[src/rtl/router_pkg.sv]
// Shared router constants, header field positions and FSM state encodings.
// Imported by the register stage, its parity accumulator and the benches.
package router_pkg;

    localparam int DEF_DATA_WIDTH = 8;

    localparam int ADDR_LSB = 0;
    localparam int ADDR_MSB = 1;
    localparam int LEN_LSB  = 2;

    localparam logic [1:0] INVALID_ADDR = 2'b11;

    typedef enum logic [2:0] {
        DECODE_ADDRESS     = 3'd0,
        LOAD_FIRST_DATA    = 3'd1,
        LOAD_DATA          = 3'd2,
        LOAD_PARITY        = 3'd3,
        FIFO_FULL_STATE    = 3'd4,
        LOAD_AFTER_FULL    = 3'd5,
        WAIT_TILL_EMPTY    = 3'd6,
        CHECK_PARITY_ERROR = 3'd7
    } router_state_e;

    function automatic logic is_valid_addr(input logic [1:0] addr);
        return addr != INVALID_ADDR;
    endfunction

endpackage

[src/rtl/router_parity_acc.sv]
// Running parity, received parity, parity_done and one-shot err evaluation.
// err is judged once per packet, the edge after parity_done first rises.
module router_parity_acc
    import router_pkg::*;
#(
    parameter int DATA_WIDTH = DEF_DATA_WIDTH
) (
    input  logic                  clk,
    input  logic                  rst,
    input  logic [DATA_WIDTH-1:0] data_in,
    input  logic [DATA_WIDTH-1:0] header,
    input  logic                  pkt_valid,
    input  logic                  fifo_full,
    input  logic                  detect_add,
    input  logic                  lfd_state,
    input  logic                  ld_state,
    input  logic                  laf_state,
    input  logic                  low_pkt_valid,
    output logic                  parity_done,
    output logic                  err
);

    logic [DATA_WIDTH-1:0] int_parity_q, int_parity_d;
    logic [DATA_WIDTH-1:0] pkt_parity_q, pkt_parity_d;
    logic                  done_q, done_d;
    logic                  eval_q, eval_d;
    logic                  err_q, err_d;
    logic                  eval_now;

    assign eval_now = done_q && !eval_q;

    // Next-state for parity accumulation, completion and error flag.
    always_comb begin
        int_parity_d = int_parity_q;
        pkt_parity_d = pkt_parity_q;
        done_d       = done_q;
        eval_d       = eval_q;
        err_d        = err_q;

        if (detect_add) begin
            int_parity_d = '0;
            pkt_parity_d = '0;
        end else if (lfd_state) begin
            int_parity_d = int_parity_q ^ header;
        end else if (ld_state) begin
            if (pkt_valid) begin
                int_parity_d = int_parity_q ^ data_in;
            end else begin
                pkt_parity_d = data_in;
            end
        end

        if (ld_state && !pkt_valid && !fifo_full) begin
            done_d = 1'b1;
        end else if (laf_state && low_pkt_valid && !done_q) begin
            done_d = 1'b1;
        end else if (detect_add) begin
            done_d = 1'b0;
        end

        if (detect_add) begin
            eval_d = 1'b0;
        end else if (eval_now) begin
            eval_d = 1'b1;
        end

        if (detect_add && pkt_valid) begin
            err_d = 1'b0;
        end else if (eval_now) begin
            err_d = (int_parity_q != pkt_parity_q);
        end
    end

    // Parity state registers, cleared asynchronously.
    always_ff @(posedge clk or negedge rst) begin
        if (!rst) begin
            int_parity_q <= '0;
            pkt_parity_q <= '0;
            done_q       <= 1'b0;
            eval_q       <= 1'b0;
            err_q        <= 1'b0;
        end else begin
            int_parity_q <= int_parity_d;
            pkt_parity_q <= pkt_parity_d;
            done_q       <= done_d;
            eval_q       <= eval_d;
            err_q        <= err_d;
        end
    end

    assign parity_done = done_q;
    assign err         = err_q;

endmodule

[src/rtl/router_reg.sv]
// Router datapath register: header latch, FIFO write byte and stall hold.
// Bytes stalled by a full FIFO are parked in hold_q and replayed once.
module router_reg
    import router_pkg::*;
#(
    parameter int DATA_WIDTH = DEF_DATA_WIDTH
) (
    input  logic                  clk,
    input  logic                  rst,
    input  logic [DATA_WIDTH-1:0] data_in,
    input  logic                  pkt_valid,
    input  logic                  fifo_full,
    input  logic                  detect_add,
    input  logic                  lfd_state,
    input  logic                  ld_state,
    input  logic                  laf_state,
    input  logic                  full_state,
    input  logic                  rst_int_reg,
    output logic [DATA_WIDTH-1:0] dout,
    output logic                  parity_done,
    output logic                  low_pkt_valid,
    output logic                  err
);

    logic [DATA_WIDTH-1:0] header_q, header_d;
    logic [DATA_WIDTH-1:0] hold_q, hold_d;
    logic [DATA_WIDTH-1:0] dout_q, dout_d;
    logic                  lpv_q, lpv_d;
    logic                  hdr_ok;

    assign hdr_ok = is_valid_addr(data_in[ADDR_MSB:ADDR_LSB]);

    // Next-state for header, hold byte, output byte and low_pkt_valid.
    always_comb begin
        header_d = header_q;
        hold_d   = hold_q;
        dout_d   = dout_q;
        lpv_d    = lpv_q;

        if (detect_add && pkt_valid && hdr_ok) begin
            header_d = data_in;
        end

        if (lfd_state) begin
            dout_d = header_q;
        end else if (ld_state && !fifo_full) begin
            dout_d = data_in;
        end else if (ld_state && fifo_full) begin
            hold_d = data_in;
        end else if (laf_state) begin
            dout_d = hold_q;
        end else if (full_state) begin
            dout_d = dout_q;
        end

        if (ld_state && !pkt_valid) begin
            lpv_d = 1'b1;
        end else if (rst_int_reg || detect_add) begin
            lpv_d = 1'b0;
        end
    end

    // Datapath registers, cleared asynchronously.
    always_ff @(posedge clk or negedge rst) begin
        if (!rst) begin
            header_q <= '0;
            hold_q   <= '0;
            dout_q   <= '0;
            lpv_q    <= 1'b0;
        end else begin
            header_q <= header_d;
            hold_q   <= hold_d;
            dout_q   <= dout_d;
            lpv_q    <= lpv_d;
        end
    end

    router_parity_acc #(
        .DATA_WIDTH(DATA_WIDTH)
    ) u_parity (
        .clk          (clk),
        .rst          (rst),
        .data_in      (data_in),
        .header       (header_q),
        .pkt_valid    (pkt_valid),
        .fifo_full    (fifo_full),
        .detect_add   (detect_add),
        .lfd_state    (lfd_state),
        .ld_state     (ld_state),
        .laf_state    (laf_state),
        .low_pkt_valid(lpv_q),
        .parity_done  (parity_done),
        .err          (err)
    );

    assign dout          = dout_q;
    assign low_pkt_valid = lpv_q;

endmodule

[config.mk]
export PLATFORM = asap7
export DESIGN_NAME = router_reg
export DESIGN_NICKNAME = d
export VERILOG_FILES = /design/src/rtl/router_pkg.sv /design/src/rtl/router_parity_acc.sv /design/src/rtl/router_reg.sv
export SDC_FILE = /design/constraint.sdc
export NUM_CORES = 1
export LEC_CHECK = 0
export BUFFER_PORTS_ARGS = -buffer_cell BUFx2_ASAP7_75t_R
export CORE_MARGIN = 1
export CORE_UTILIZATION = 53
export CORNER = WC
export CTS_CLUSTER_DIAMETER = 50
export CTS_CLUSTER_SIZE = 28
export DETAILED_ROUTE_END_ITERATION = 8
export PLACE_DENSITY = 0.87
export SYNTH_ARGS = -nofsm -noshare
export SYNTH_HDL_FRONTEND = slang
export SYNTH_SLANG_ARGS = --single-unit
[constraint.sdc]
# times in ps, capacitances in fF
create_clock -name clk -period 330 [get_ports clk]
set_input_delay 82.5 -clock clk [delete_from_list [all_inputs] [get_ports clk]]
set_output_delay 82.5 -clock clk [all_outputs]
set_load 3 [all_outputs]
==> reports/summary.txt, run 1 <==
fin util - 0.690
Worst EP required - 414 ps
Async SR Flop Fraction - 1.00
max_cap viols - 0
Num CTS Buffers - 5
CP top delay family - simple AND/OR/NAND/NOR gates
unrepaired setup endpoints after global routing - yes
setup ws final - -31.7 ps
Crit Path Category - flop to flop
Crit path buffers/inverters - 0
total iterations of the first detailed-routing run - 2
DR iter-0 viols - 56
DP HPWL - 467 µm
Row Count - 29
fill count - 307
post-route ant nets - 0
Synth area leader - DFFASRHQNx1
die width - 10.1 µm
Ys Warns - 1
Initial Util - 0.550
# setup viols final - 2
Place WS - -49.1 ps
mapped cell area - 34.4 µm²
Max Clock Skew - 10.1 ps
dominant cells by area after synthesis - DFFASRHQNx1 (48%), AO21x1 (8.1%), XOR2x2 (7.0%), NAND2x1 (6.4%), OA211x2 (5.4%)
Final period util - 1.10
minimum clock period - 362 ps
CP Launch Type - flop
first-pass GRT wire length - 1020 µm
RePlAce Congestion - 0.538
CTS sink count - 44
clock-pin slew on the worst setup and hold paths - 67 ps
worst slew pin tran - 148 ps
slew margin rel. - 0.536
Crit path top cell by count - OR4x1
via count - 2,404
Slew Viols, Final - 0
DIE AREA - 101 µm²
drt wl/cell - 1.61 µm
cell count after synthesis - 230
CTS Buffer Depth - 2
GRT Residual Overflow - 0
pin count of the biggest net entering global routing - 22
total global routing track utilization - 0.0791
Power Density - 6940 nW/µm²
# diodes - 0
Remaining DRCs - 0
worst path cell trace - XOR2x2 > OR4x1 > OR4x1 > OR4x1 > AND3x2
Die H - 10.1 µm
Worst-Skew Late Latency - 84 ps
Final nets - 349
Root Buffer - BUFx2
peak supply drop - 0.00228 V
total core area - 62.6 µm²
synth unique cells - 25
CP endpoint kind - flop
Hold WC Path Type - input port to async pin
fraction of layout cells with a size suffix above 1 - 0.419
Layout area overhead - 25.5%
sequential share of the synthesized area - 0.485
Avg Inst Size Synth - 0.150 µm²
final hold violations - 0
Tot Pwr - 0.300 mW
Critical-path top delay cell - DFFASRHQNx1
Hold Slack - 6.77 ps
violated checks - setup timing
Fin Setup TNS - -33.1 ps
Leak Pwr - 392 nW
#FFs+latches synth - 44
most common cell in the synthesized netlist - DFFASRHQNx1
Critical Path Max Stage Delay - 111 ps
worst path arrival time - 446 ps
status - complete, but fails checks
area share of the largest cell type after synthesis - 0.485
Vias/cell - 6.16
Boundary Pins - 29
CTS tree - built
achievable clock frequency - 2.76 GHz
vias in the first global route - 2,273
port bufs - 27
Worst Path Max Fanout - 2
H-tree Lvls - 2
Top FF cell, synth - DFFASRHQNx1
most common library cells after synthesis - DFFASRHQNx1 (44), AO21x1 (32), NAND2x1 (25)
Final Routed Wirelength - 626 µm
==> cells by family after synthesis <==
family | after synthesis | synth area share
flops | 44 | 0.485
compound gates | 65 | 0.198
other cells | 1 | 0.00127
xor+xnor | 16 | 0.0750
simple gates | 65 | 0.171
buf+inv | 39 | 0.0703
==> placed cells by master (no fill, tap or decap) <==
master        n
BUFx2        58
DFFASRHQNx1  44
TIEHIx1      44
AO21x1       32
NAND2x1      25
OA211x2      16
XOR2x2       15
NOR2x1       14
INVx1        13
BUFx3        12
AND2x2        9
OR2x2         8
OAI22x1       8
BUFx6f        8
INVx2         4
OA21x2        4
OR4x1         3
OR3x1         2
AO32x1        2
OAI21x1       2
AND3x1        1
AOI21x1       1
XOR2x1        1
AND3x2        1
NOR2x2        1
NOR3x1        1
BUFx10        1
INVx3         1
INVx4         1
==> cell type report <==
type / instances / area, µm² / share of cell area
clock buffer: 6 / 0.569 / 0.0132
clock inverter: 2 / 0.160 / 0.00371
inverter: 17 / 0.802 / 0.0186
multi-input combinational: 146 / 15.3 / 0.354
sequential: 44 / 16.7 / 0.386
tap: 58 / 1.69 / 0.0392
tie: 44 / 1.92 / 0.0446
timing repair buffer: 73 / 6.08 / 0.141
==> metal layers <==
layer	up-vias	wire [µm]	track usage
M7	-	0	0
M6	0	0	0
M5	0	14	0.0220
M4	14	68	0.0276
M3	139	334	0.166
M2	1342	208	0.170
M1	909	-	-
==> what timing repair did <==
item,4_1_cts,5_1_grt
hold buffers,0,0
pin swaps,1,4
endpoints found under the setup margin,11,12
setup buffers,10,6
resized for setup,8,7
==> worst paths after layout <==
| path | start | to | slack [ps] | cells past startpoint |
|---|---|---|---|---|
| setup / recovery | u_parity.int_parity_q[5]$_DFFE_PN0P_ | u_parity.err$_DFFE_PN0P_ | -32 | 5 |
| hold / removal | rst | dout[5]$_DFFE_PN0P_ | 7 | 1 |
| setup reg to reg | u_parity.int_parity_q[5]$_DFFE_PN0P_ | u_parity.err$_DFFE_PN0P_ | -32 | 5 |
| hold reg to reg | dout[7]$_DFFE_PN0P_ | dout[7]$_DFFE_PN0P_ | 101 | 2 |
| max in group asynchronous | rst | u_parity.int_parity_q[7]$_DFFE_PN0P_ | 209 | 2 |
| min in group clk | data_in[7] | header_q[7]$_DFFE_PN0P_ | 28 | 2 |
==> worst register-to-register path, stage by stage (launching register included) <==
cell         delay, ps
DFFASRHQNx1        111
XOR2x2              50
OR4x1               58
OR4x1               61
OR4x1               53
AND3x2              29
==> registers in the layout (all words and copies together), names as in the netlist <==
| name | flops |
|---|---|
| u_parity.eval_q | 1 |
| u_parity.int_parity_q | 8 |
| header_q | 8 |
| u_parity.err | 1 |
| hold_q | 8 |
| low_pkt_valid | 1 |
| u_parity.parity_done | 1 |
| dout | 8 |
| u_parity.pkt_parity_q | 8 |
==> stage by stage <==
step	instance area, µm²	cells
floorplan	36.4	273
global placement	41.0	366
detailed placement	41.0	366
CTS	42.6	384
global route	43.2	390
finish	43.2	390
==> power breakdown <==
part / internal, mW / switching (mW)
sequential: 0.117 / 0.0123
combinational: 0.0594 / 0.0457
clock: 0.0246 / 0.0408
total: 0.201 / 0.0988
Power figures use the tool's default switching activity.
==> run 2: changes to the inputs <==
RECOVER_POWER = 50   (was unset)
==> reports/summary.txt, run 2 (same netlist as run 1, synthesis figures left out) <==
status - complete, but fails checks
violated checks - setup timing
total global routing track utilization - 0.0791 (unchanged)
achievable clock frequency - 2.74 GHz (-0.75%)
M4 wire length - 64 µm (-5.9%)
Boundary Pins - 29 (unchanged)
commonest non-fill, non-tap cell in the layout - BUFx2
Worst Setup EP - u_parity.err$_DFFE_PN0P_
CTS Buffer Depth - 2 (unchanged)
Worst EP required - 413 ps (about the same)
most frequent cells in the layout - BUFx2 (60), DFFASRHQNx1 (44), TIEHIx1 (44)
Final period util - 1.10 (+0.00832)
fin cells - 390 (unchanged)
slew margin rel. - 0.568 (+0.0314)
port bufs - 27 (unchanged)
CTS tree - built
first-pass GRT wire length - 1020 µm (unchanged)
GRT Residual Overflow - 0 (unchanged)
Max Clock Skew - 10.1 ps (+0.0116 ps)
Power Density - 6950 nW/µm² (+0.11%)
R2R Setup Slk - -34 ps (-3 ps)
pin count of the biggest net entering global routing - 22 (unchanged)
total iterations of the first detailed-routing run - 2 (unchanged)
Die H - 10.1 µm (unchanged)
Worst-Skew Late Latency - 84 ps (about the same)
final hold violations - 0 (unchanged)
Layout area overhead - 25.0%
drt wl/cell - 1.61 µm (unchanged)
Remaining DRCs - 0 (unchanged)
Root Buffer - BUFx2
worst path arrival time - 447 ps (about the same)
vias in the first global route - 2,273 (unchanged)
DIE AREA - 101 µm² (unchanged)
Row Count - 29 (unchanged)
Worst Path Max Fanout - 2 (unchanged)
DR iter-0 viols - 57 (+1.8%)
fraction of layout cells with a size suffix above 1 - 0.419 (unchanged)
setup ws final - -34.4 ps (-2.75 ps)
H-tree Lvls - 2 (unchanged)
max_cap viols - 0 (unchanged)
Critical path origin - u_parity.int_parity_q[5]$_DFFE_PN0P_
RePlAce Congestion - 0.538 (unchanged)
fill count - 311 (+1.3%)
Slew Viols, Final - 0 (unchanged)
minimum clock period - 364 ps (+2.75 ps)
Num CTS Buffers - 5 (unchanged)
worst slew pin tran - 138 ps (-10.1 ps)
Leak Pwr - 388 nW (-0.96%)
Post-Place Cells - 366 (unchanged)
Final Routed Wirelength - 626 µm (unchanged)
# diodes - 0 (unchanged)
total core area - 62.6 µm² (unchanged)
peak supply drop - 0.00227 V (about the same)
via count - 2,393 (-0.46%)
Reg-to-Reg Start - u_parity.int_parity_q[5]$_DFFE_PN0P_
Initial Util - 0.550 (unchanged)
Crit Path Category - flop to flop
Hold WC Path Type - input port to async pin
RR Endpoint - u_parity.err$_DFFE_PN0P_
post-route ant nets - 0 (unchanged)
Vias/cell - 6.14 (-0.46%)
CTS sink count - 44 (unchanged)
DP HPWL - 467 µm (unchanged)
M2 wire length - 213 µm (+2.4%)
CP endpoint kind - flop
path depth of the worst reg2reg path - 5 (unchanged)
clock-pin slew on the worst setup and hold paths - 67 ps (about the same)
M3 WL - 334 µm (unchanged)
Area after DPL - 41.0 µm² (unchanged)
CP Launch Type - flop
Final nets - 349 (unchanged)
Final Cell Area - 43.0 µm² (-0.34%)
unrepaired setup endpoints after global routing - yes
# setup viols final - 2 (unchanged)
die width - 10.1 µm (unchanged)
run 2: layout make-up:
type / count / area (µm²) / share of cell area
flip-flops and latches: 44 / 16.7 / 0.388
multi-input cells: 146 / 15.3 / 0.355
repair buffers: 73 / 5.93 / 0.138
tie cells: 44 / 1.92 / 0.0447
well taps: 58 / 1.69 / 0.0393
inverters: 17 / 0.802 / 0.0186
clock buffers: 6 / 0.569 / 0.0132
clock inverters: 2 / 0.160 / 0.00373
run 2: per-stage QoR:
stage | power [mW] | util | TNS (ps) | hold WS, ps | worst slack, ps
floorplan | 0.202 | - | -13.6 | 54.3 | -13.6
global placement | 0.224 | 0.655 | -637 | 82.1 | -40.6
detailed placement | 0.226 | 0.655 | -755 | 83.3 | -49.1
CTS | 0.296 | 0.681 | -41.9 | 9.08 | -33.9
global route | 0.309 | 0.688 | -121 | 3.08 | -38.9
finish | 0.299 | 0.688 | -35.7 | 4.06 | -34.4
run 2: where the power goes:
group	internal, mW	switching [mW]	leakage [nW]	total, mW
Clock	0.0246	0.0405	11.4	0.0651
Combinational	0.0589	0.0457	279	0.105
Sequential	0.117	0.0123	98.1	0.129
Total	0.200	0.0986	388	0.299
run 2: how the worst min path moves through the flow:
| stage | depth (start not counted) | endpoint | slack (ps) | start |
|---|---|---|---|---|
| floorplan | 0 | dout[0]$_DFFE_PN0P_ | 54 | rst |
| global placement | 1 | dout[0]$_DFFE_PN0P_ | 82 | dout[0]$_DFFE_PN0P_ |
| detailed placement | 1 | dout[7]$_DFFE_PN0P_ | 83 | dout[7]$_DFFE_PN0P_ |
| CTS | 1 | dout[5]$_DFFE_PN0P_ | 9 | rst |
| global route | 1 | dout[6]$_DFFE_PN0P_ | 3 | rst |
| finish | 1 | dout[5]$_DFFE_PN0P_ | 4 | rst |
run 2: critical path, cell delays in order, from the launching register on:
cell and delay, ps:
DFFASRHQNx1 111, XOR2x2 50, OR4x1 58, OR4x1 62
OR4x1 54, AND3x2 28
run 2: layer usage:
| metal | vias up | GRT usage | part of all wire |
|---|---|---|---|
| M7 | - | 0 | 0 |
| M4 | 14 | 0.0276 | 0.10 |
| M5 | 0 | 0.0220 | 0.022 |
| M3 | 125 | 0.166 | 0.53 |
| M6 | 0 | 0 | 0 |
| M2 | 1345 | 0.170 | 0.34 |
| M1 | 909 | - | - |
run 2: what timing repair did:
item,in CTS,in global routing
hold buffers,0,0
gates resized for setup,8,7
gates cloned,0,0
pin swaps,1,4
endpoints found under the setup margin,11,12
setup buffers,10,6
